<file path="src/rtl/event_counter_bank.sv">
// N-channel rising-edge event counter. Each RTC tick snapshots the counters and streams the snapshot out serially.
// Define CNT_SATURATE_EN to make counters saturate at all-ones instead of wrapping.
`timescale 1ns/1ps

module event_counter_bank_lane #(
    parameter int CW = 16
) (
    input  logic          clk,
    input  logic          rst_n,
    input  logic          pad_in,
    input  logic          snap_en,
    output logic          pulse,
    output logic [CW-1:0] snap,
    output logic          ovf,
    output logic          snap_ovf
);
    logic [2:0]    sync_q, sync_d;
    logic [CW-1:0] cnt_q, cnt_d, snap_q, snap_d;
    logic          ovf_q, ovf_d, snap_ovf_q, snap_ovf_d;

    // Two synchroniser stages, plus a third stage that is used only for edge detection.
    assign pulse    = sync_q[1] & ~sync_q[2];
    assign snap     = snap_q;
    assign ovf      = ovf_q;
    assign snap_ovf = snap_ovf_q;

    always_comb begin
        sync_d     = {sync_q[1:0], pad_in};
        cnt_d      = cnt_q;
        ovf_d      = ovf_q;
        snap_d     = snap_q;
        snap_ovf_d = snap_ovf_q;
        if (snap_en) begin
            // An event in the snapshot cycle belongs to the new window.
            snap_d     = cnt_q;
            snap_ovf_d = ovf_q;
            cnt_d      = pulse ? CW'(1) : '0;
            ovf_d      = 1'b0;
        end else if (pulse) begin
            if (&cnt_q) begin
                ovf_d = 1'b1;
`ifdef CNT_SATURATE_EN
                cnt_d = cnt_q;
`else
                cnt_d = '0;
`endif
            end else begin
                cnt_d = cnt_q + 1'b1;
            end
        end
    end

    always_ff @(posedge clk or negedge rst_n) begin
        if (!rst_n) begin
            sync_q     <= '0;
            cnt_q      <= '0;
            ovf_q      <= 1'b0;
            snap_q     <= '0;
            snap_ovf_q <= 1'b0;
        end else begin
            sync_q     <= sync_d;
            cnt_q      <= cnt_d;
            ovf_q      <= ovf_d;
            snap_q     <= snap_d;
            snap_ovf_q <= snap_ovf_d;
        end
    end
endmodule

module event_counter_bank #(
    parameter  int NCH = 8,
    parameter  int CW  = 16,
    localparam int AW  = $clog2(NCH)
) (
    input  logic           clk,
    input  logic           rst_n,
    input  logic [NCH-1:0] ch_in,
    input  logic           rtc_in,
    output logic           serial_out,
    output logic           sl_out,
    output logic [AW-1:0]  addr_out,
    output logic           ovf_ch_out,
    output logic           ovf_global,
    output logic           ovf_rtc_out,
    output logic           busy_out
);
    localparam int BW = $clog2(CW);
    localparam logic [1:0] IDLE  = 2'd0;
    localparam logic [1:0] LOAD  = 2'd1;
    localparam logic [1:0] SHIFT = 2'd2;

    logic [NCH-1:0]         ch_pulse, ch_ovf, snap_ovf;
    logic [NCH-1:0][CW-1:0] snap;
    logic [2:0]             rtc_sync_q, rtc_sync_d;
    logic                   rtc_pulse, snap_en;

    logic [1:0]    state_q, state_d;
    logic [AW-1:0] ch_q, ch_d, addr_q, addr_d;
    logic [BW-1:0] bit_q, bit_d;
    logic          serial_q, serial_d, sl_q, sl_d, ovf_ch_q, ovf_ch_d;
    logic          ovf_global_q, ovf_global_d, ovf_rtc_q, ovf_rtc_d, busy_q, busy_d;

    for (genvar i = 0; i < NCH; i++) begin : g_lane
        event_counter_bank_lane #(.CW(CW)) u_lane (
            .clk     (clk),
            .rst_n   (rst_n),
            .pad_in  (ch_in[i]),
            .snap_en (snap_en),
            .pulse   (ch_pulse[i]),
            .snap    (snap[i]),
            .ovf     (ch_ovf[i]),
            .snap_ovf(snap_ovf[i])
        );
    end

    assign rtc_sync_d = {rtc_sync_q[1:0], rtc_in};
    assign rtc_pulse  = rtc_sync_q[1] & ~rtc_sync_q[2];
    assign snap_en    = rtc_pulse && (state_q == IDLE);

    always_comb begin
        state_d      = state_q;
        ch_d         = ch_q;
        bit_d        = bit_q;
        ovf_rtc_d    = ovf_rtc_q;
        ovf_global_d = ovf_global_q;
        case (state_q)
            IDLE: if (rtc_pulse) begin
                state_d = LOAD;
                ch_d    = '0;
            end
            LOAD: begin
                state_d = SHIFT;
                bit_d   = BW'(CW - 1);
            end
            SHIFT: begin
                if (bit_q == '0) begin
                    if (ch_q == AW'(NCH - 1)) begin
                        state_d = IDLE;
                        ch_d    = '0;
                    end else begin
                        state_d = LOAD;
                        ch_d    = ch_q + 1'b1;
                    end
                end else begin
                    bit_d = bit_q - 1'b1;
                end
            end
            default: state_d = IDLE;
        endcase

        if (snap_en) begin
            ovf_rtc_d    = 1'b0;
            ovf_global_d = |ch_ovf;
        end else if (rtc_pulse) begin
            ovf_rtc_d = 1'b1;
        end

        // Outputs are decoded from the next state so that they are registered without extra latency.
        // The first LOAD follows the snapshot edge, so its overflow flag comes from the live counter.
        busy_d   = (state_d != IDLE);
        sl_d     = (state_d == LOAD);
        addr_d   = (state_d == IDLE) ? '0 : ch_d;
        ovf_ch_d = (state_d == IDLE) ? 1'b0 : (snap_en ? ch_ovf[ch_d] : snap_ovf[ch_d]);
        serial_d = (state_d == SHIFT) ? snap[ch_d][bit_d] : 1'b0;
    end

    always_ff @(posedge clk or negedge rst_n) begin
        if (!rst_n) begin
            rtc_sync_q   <= '0;
            state_q      <= IDLE;
            ch_q         <= '0;
            bit_q        <= '0;
            serial_q     <= 1'b0;
            sl_q         <= 1'b0;
            addr_q       <= '0;
            ovf_ch_q     <= 1'b0;
            ovf_global_q <= 1'b0;
            ovf_rtc_q    <= 1'b0;
            busy_q       <= 1'b0;
        end else begin
            rtc_sync_q   <= rtc_sync_d;
            state_q      <= state_d;
            ch_q         <= ch_d;
            bit_q        <= bit_d;
            serial_q     <= serial_d;
            sl_q         <= sl_d;
            addr_q       <= addr_d;
            ovf_ch_q     <= ovf_ch_d;
            ovf_global_q <= ovf_global_d;
            ovf_rtc_q    <= ovf_rtc_d;
            busy_q       <= busy_d;
        end
    end

    assign serial_out  = serial_q;
    assign sl_out      = sl_q;
    assign addr_out    = addr_q;
    assign ovf_ch_out  = ovf_ch_q;
    assign ovf_global  = ovf_global_q;
    assign ovf_rtc_out = ovf_rtc_q;
    assign busy_out    = busy_q;
endmodule

</file>
<file path="config.mk">
export PLATFORM = ihp-sg13g2
export DESIGN_NAME = event_counter_bank
export DESIGN_NICKNAME = d
export VERILOG_FILES = /design/src/rtl/event_counter_bank.sv
export SDC_FILE = /design/constraint.sdc
export NUM_CORES = 1
export LEC_CHECK = 0
export BUFFER_PORTS_ARGS = -buffer_cell sg13g2_buf_2
export CAP_MARGIN = 20
export CORE_MARGIN = 20
export CORE_UTILIZATION = 35
export CTS_CLUSTER_SIZE = 4
export DETAILED_ROUTE_END_ITERATION = 7
export PLACE_DENSITY = 0.56
export SYNTH_ARGS = -nofsm -noshare
export SYNTH_HDL_FRONTEND = slang
export SYNTH_SLANG_ARGS = --single-unit
</file>
<file path="constraint.sdc">
create_clock -name clk -period 3.37 [get_ports clk]
set_input_delay 0.674 -clock clk [delete_from_list [all_inputs] [get_ports clk]]
set_output_delay 0.674 -clock clk [all_outputs]
set_load 0.02 [all_outputs]
</file>
# Yosys cells after proc, flatten, opt, wreduce, memory -nomap -nowiden
# Index checks and enable logic that the tools add are counted.
# Widths: inputs -> output; s select.
dict set report totals {
  regBits 317
  out_inout_bits 9
  in_bits 11
  word_cells 205
  n_memories 0
  latchBits 0
  ramBits 0
  romBits 0
}
dict set report classes {
  n_mul 0
  bitwise_logic 18
  shifts 0
  order_cmp 2
  mux 80
  n_eq_ne 5
  add_sub_neg 10
  reduce_logical 39
  div_mod_pow 0
}
# operator count
set op_table {}
lappend op_table {{$mux 16} 25}
lappend op_table {{$add 16x1->16 const B} 8}
lappend op_table {{$reduce_and 16->1} 8}
lappend op_table {{$bmux 16 s3} 1}
lappend op_table {{$mux 1} 41}
lappend op_table {{$reduce_bool 2->1} 18}
lappend op_table {{$reduce_and 2->1} 8}
lappend op_table {{$mux 3} 4}
lappend op_table {{$and 1x1->1} 9}
lappend op_table {{$not 1->1} 9}
lappend op_table {{$pmux 4 s2} 1}
lappend op_table {{$reduce_or 8->1} 1}
lappend op_table {{$bmux 1 s3} 2}
lappend op_table {{$pmux 2 s3} 1}
lappend op_table {{$pmux 3 s2} 1}
lappend op_table {{$lt 4x5->1 const B} 1}
lappend op_table {{$bmux 1 s4} 1}
lappend op_table {{$eq 2x1->1 const B} 2}
lappend op_table {{$eq 2x2->1 const B} 2}
lappend op_table {{$logic_not 2->1} 2}
lappend op_table {{$logic_not 4->1} 1}
lappend op_table {{$lt 3x4->1 const B} 1}
lappend op_table {{$mux 2} 2}
lappend op_table {{$mux 4} 1}
lappend op_table {{other kinds (4)} 4}

# Longest topological paths before layout
dict set report logic_depth {
  depth_word 9
  depth_mapped 14
  depth_no_buf 10
}

# By module
# From an unflattened synthesis, not the netlist that was laid out.
dict set report unflattened {
  hier_cells 1433
  area_unflattened_um2 28193.2
}
# module instances area_per_inst_um2 seq_area_each_um2 cells_per_inst
set modules_own_cells {}
lappend modules_own_cells {event_counter_bank_lane 8 2884.9 1812.6 131}
lappend modules_own_cells {event_counter_bank 1 5114.1 979.8 385}

# Worst setup path after synthesis
# No wires, ideal clock.
dict set report synth_path {
  path_kind {reg2reg}
  start {reg bit_q[2]}
  end {reg serial_q (netlist: serial_out)}
  period_less_slack_ps 1738
  n_path_buf 3
  t_required_ps 3238
  stages_incl_launch_ff 13
  setup_ps 132
  arrival_time_ps 1607
  path_slack_ps 1632
  cell_sequence {dfrbpq_1 buf_16 nor4_2 nand4_1 buf_4 mux2_2 buf_16 mux4_1 nor3_2 a221oi_1 or4_1 nand4_1 nand4_1}
}
dict set report synth_between {
  elab_chain_len 8
  word_cells_on_any_way 14
  cone_classes {add/sub (1); eq/ne (1); mux (11); reduce/logical (1)}
}
# element line_no
set synth_lines {}
lappend synth_lines {{start, declared} 99} ;# logic [BW-1:0] bit_q, bit_d;
lappend synth_lines {{start signal, assigned} 184} ;# bit_q <= bit_d;
lappend synth_lines {{$logic_not 4->1} 136} ;# if (bit_q == '0) begin
lappend synth_lines {{$mux 3} 136}
lappend synth_lines {{$pmux 3 s2} 126} ;# case (state_q)
lappend synth_lines {{$bmux 16 s3} 164} ;# serial_d = (state_d == SHIFT) ? snap[ch_d][bit_d] : 1'b0;
lappend synth_lines {{$mux 16 (not written as such)} 164}
lappend synth_lines {{$bmux 1 s4} 164}
lappend synth_lines {{$mux 1 (not written as such)} 164}
lappend synth_lines {{$mux 1 (*)} 164}
lappend synth_lines {{net serial_d} 100} ;# logic serial_q, serial_d, sl_q, sl_d, ovf_ch_q, ovf_ch_d;
lappend synth_lines {{end signal, assigned} 185} ;# serial_q <= serial_d;
lappend synth_lines {{end, declared} 100}
# Mark *: on every way through the listed nets, which the timed path passes. The rest lies on a longest branch. The select of a mux whose other input is x is not followed.
# A chain may end at the register's enable or synchronous reset.

# Final worst setup path
dict set report layout_path {
  start {reg bit_q[0]}
  end {reg serial_q (netlist: serial_out)}
}
# Same word-level chain as after synthesis.

==> implementation parameters <==
Parameter                              Value

Status
  Status ... finished, violations left
  Violated checks ... max-fanout violations

Clock network
  Number of buffers added for setup after CTS ... 0
  Clk sink count ... 316
  Root cell of the clock tree ... sg13g2_buf_8
  Source-to-sink clock delay at the later pin of the worst-skew pair ... ~0.40 ns
  Hold_buf cts ... 0
  Number of buffers added by the clock tree synthesis step ... 96
  Post-CTS Resized ... 0
  Clock Pin Slew Worst Setup and Hold Paths ... approximately 0.020 ns
  CTS H-tree lvls ... 4
  TritonCTS clock tree ... done
  Maximum clock insertion buffer count ... 3

Timing
  Final setup TNS ... 0 ns
  Final setup skew ... around 0.0093 ns
  Post-layout worst setup margin ... between 0.8 and 0.9 ns
  Max Slew Vio Count ... 0
  Slew at the pin closest to its max-slew limit ... between 0.4 and 0.5 ns
  Final critical-path required period ... about 2.5 ns
  Number of max-fanout violations in the final report ... 1
  Max_slew headroom ... 0.814
  Max Fclk ... between 400 and 500 MHz
  Final setup violation count ... 0
  Final clock period utilization by the worst path ... 0.734
  Hold Vio Cnt, Final ... 0
  Setup repair after global routing missed its margin ... false

Drt
  Count of vias placed by the detailed router ... between 8,000 and 9,000
  Pre-Repair DR Iteration Count ... 4
  Number of design rule violations left after detail routing ... 0
  Average wire length per cell after detail routing ... slightly above 30 um
  Starting DRC count in detailed routing ... 313
  Remaining antenna violation count after routing ... 0
  Total wirelength of the detailed-routed design ... between 40,000 and 50,000 um
  Number of vias per cell ... between 6 and 7

GRT
  Via count of the first global-routing pass ... 9,640
  First-pass GRT wire length ... 67,000 um
  Leftover overflow at the end of global routing ... 0
  Number of antenna violations at the first check in global routing ... 0
  Total global-route track usage ... 0.0582
  Pin count of the biggest net entering global routing ... 17

Synthesis
  Multiplexer fraction of the synthesized cell area ... 0.130
  Post-synthesis net count ... 1,207
  Synthesized area per cell ... between 20 and 25 um2
  Complex-gate fraction of the synthesized area ... 0.0235
  Cell area after technology mapping ... roughly 26,000 um2
  Distinct cell type count of the synthesized netlist ... a little over 40
  Number of flip-flops and latches in the synthesized netlist ... 316
  Largest family of logic cells by synthesized area ... simple AND/OR/NAND/NOR gates
  Sequential area share after synthesis ... 0.593
  Xor-xnor portion of the synthesized cell area ... 0.0706
  Area share of and/or/nand/nor cells after synthesis ... 0.141
  Number of warnings reported in the yosys synthesis log ... 1
  Synthesized instance count ... approximately 1,200

Power and ir drop
  Power per standard cell area ... 415 nW/um2
  Maximum resistive drop on vdd ... about 5.3 mV
  Overall power after layout ... around 13,000 uW
  Reported leakage power ... just under 3 uW

Setup path
  Required time at the endpoint of the critical path ... 3.64 ns
  Launching point of the worst reg2reg path ... bit_q[0]$_DFF_PN0_
  Endpoint class of the critical path ... flip-flop
  Setup CP Type ... flip-flop to flip-flop
  CP arrival ... about 2.8 ns
  Worst setup SP type ... flip-flop
  Critical Path Source ... bit_q[0]$_DFF_PN0_
  Maximum fanout along the worst path ... 8
  R2R Setup Slk ... about 0.9 ns

Final layout
  Post-route non-filler standard cell count ... between 1,000 and 1,500
  FILL cells ... between 4,000 and 5,000
  Fraction of final layout cells with drive strength greater than 1 ... 0.106
  Relative area change from synthesis to final layout ... 17.3%
  Post-Layout Inst Area ... 30,600 um2
  Area taken by multi-input logic gates ... between 9000 and 10,000 um2
  Footprint of the flip-flops and latches ... 15,500 um2
  Nets@finish ... 1,372
  Count of antenna diodes in the layout ... 0

Worst hold path
  Hold crit path type ... flip-flop to flip-flop
  Launch point of the worst hold path ... g_lane[4].u_lane.sync_q[0]$_DFF_PN0_

Die
  Die Width ... ~310 um
  # Taps ... 0
  Y dimension of the die ... between 300 and 400 um
  Top-level I/O count ... 20
  # rows ... between 70 and 80
  Effective utilization at floorplan ... 0.357
  Full die area ... 98,100 um2
  Core footprint ... between 70,000 and 80,000 um2

Run
  Number of maximum-capacitance constraint violations ... 0

Placement
  Placed Instances ... about 1,300
  GPL Wtd Cong ... 0.471
  Placed wire-length estimate ... ~31,000 um
  Port buffer count ... 19
  Placement-stage worst setup slack ... ~0.94 ns
  Cell area after placement ... 26,300 um2
==> flip-flops by register name (all words and copies together) (netlist names) <==
| name | flops |
|---|---|
| addr_out | 3 |
| bit_q | 4 |
| busy_out | 1 |
| ch_q | 3 |
| g_lane.u_lane.cnt_q | 128 |
| g_lane.u_lane.ovf | 8 |
| g_lane.u_lane.snap | 128 |
| g_lane.u_lane.snap_ovf | 8 |
| g_lane.u_lane.sync_q | 24 |
| ovf_ch_out | 1 |
| ovf_global | 1 |
| ovf_rtc_out | 1 |
| rtc_sync_q | 3 |
| serial_out | 1 |
| state_q | 2 |
==> critical path: stages (launching register included) <==
cell             delay [ns]
sg13g2_dfrbpq_1        0.22
sg13g2_nor4_2          0.25
sg13g2_nand4_1         0.30
sg13g2_mux2_2          0.25
sg13g2_buf_1           0.28
sg13g2_buf_1           0.28
sg13g2_mux2_1          0.16
sg13g2_nor2b_1         0.04
sg13g2_nor4_1          0.16
sg13g2_or4_1           0.13
sg13g2_nand4_1         0.19
sg13g2_nand4_1         0.08
==> Yosys cell counts <==
cell type,instances,area [um2]
sg13g2_and2_1,14,127
sg13g2_nand4_1,10,109
sg13g2_a21oi_1,17,154
sg13g2_nor4_2,2,43.5
sg13g2_mux4_1,21,800
sg13g2_inv_2,1,7.26
sg13g2_or2_1,3,27.2
sg13g2_nor3_2,5,81.6
sg13g2_a22oi_1,5,54.2
sg13g2_nor3_1,10,90.7
sg13g2_nand2_2,3,32.7
sg13g2_mux2_1,138,2500
sg13g2_a21o_1,1,12.7
sg13g2_nor2_1,164,1190
sg13g2_or3_1,1,12.7
sg13g2_o21ai_1,37,336
sg13g2_inv_1,28,152
sg13g2_buf_4,9,131
sg13g2_or2_2,2,21.8
sg13g2_buf_2,7,63.5
sg13g2_nor2b_1,13,118
sg13g2_and3_1,11,140
sg13g2_a221oi_1,4,58.1
sg13g2_dfrbpq_1,316,15500
sg13g2_nand3_1,44,399
sg13g2_or4_1,1,14.5
sg13g2_nor2_2,1,10.9
sg13g2_and3_2,1,12.7
sg13g2_xor2_1,56,813
sg13g2_nand2_1,79,573
sg13g2_inv_8,1,18.1
sg13g2_nor4_1,11,120
sg13g2_buf_1,44,319
sg13g2_nand2b_1,23,209
sg13g2_and4_1,20,290
sg13g2_xnor2_1,71,1030
sg13g2_nand3b_1,1,12.7
sg13g2_buf_16,5,227
sg13g2_nor2b_2,4,50.8
sg13g2_buf_8,7,165
sg13g2_mux2_2,5,99.8
==> through the flow <==
step,utilization,hold slack [ns]
after floorplan,-,0.184
after global placement,0.359,0.184
after detailed placement,0.359,0.184
after CTS,0.419,0.183
after global routing,0.419,0.179
final,0.419,0.185
==> layer usage <==
layer,track usage,up-vias,routed length [um]
Metal5,0,-,0
Metal4,0.000174,0,457
Metal3,0.100,77,20200
Metal2,0.136,4048,21700
Metal1,-,4672,-
==> placed cells by master, fill, tap and decap left out, drive strengths merged <==
master / n
a21o: 1
a21oi: 17
a221oi: 4
a22oi: 5
and2: 14
and3: 12
and4: 20
buf: 236
dfrbpq: 316
inv: 30
mux2: 143
mux4: 21
nand2: 82
nand2b: 23
nand3: 44
nand3b: 1
nand4: 10
nor2: 165
nor2b: 17
nor3: 15
nor4: 13
o21ai: 37
or2: 5
or3: 1
or4: 1
xnor2: 71
xor2: 56
==> power by group <==
| group | internal [uW] | switching [uW] |
|---|---|---|
| registers | 5610 | 220 |
| clock network | 4140 | 1490 |
| logic | 568 | 686 |
| total | 10300 | 2390 |
==> worst paths after layout <==
| check | depth (start not counted) | to |
|---|---|---|
| min | 0 | g_lane[4].u_lane.sync_q[1]$_DFF_PN0_ |
| max in group asynchronous | 5 | g_lane[3].u_lane.snap[15]$_DFFE_PN0P_ |
| min reg2reg | 0 | g_lane[4].u_lane.sync_q[1]$_DFF_PN0_ |
| max reg2reg | 11 | serial_out$_DFF_PN0_ |
| min in group asynchronous | 1 | g_lane[2].u_lane.cnt_q[0]$_DFFE_PN0P_ |
| max | 11 | serial_out$_DFF_PN0_ |
==> final cells by class <==
cell class	instances	share of cell area
timing repair buffer	139	0.0342
inverter	30	0.00580
multi-input combinational	778	0.312
clock buffer	97	0.143
sequential	316	0.505
==> logic make-up (layout without fill, tap and decap cells) <==
logic type | count (synthesis) | count (layout)
AND/OR/NAND/NOR | 423 | 423
flip-flops | 316 | 316
multiplexers | 164 | 164
XOR/XNOR | 127 | 127
buffers and inverters | 102 | 266
AO/OA/AOI/OAI | 64 | 64
No activity file was read; power rests on OpenSTA's default activity.
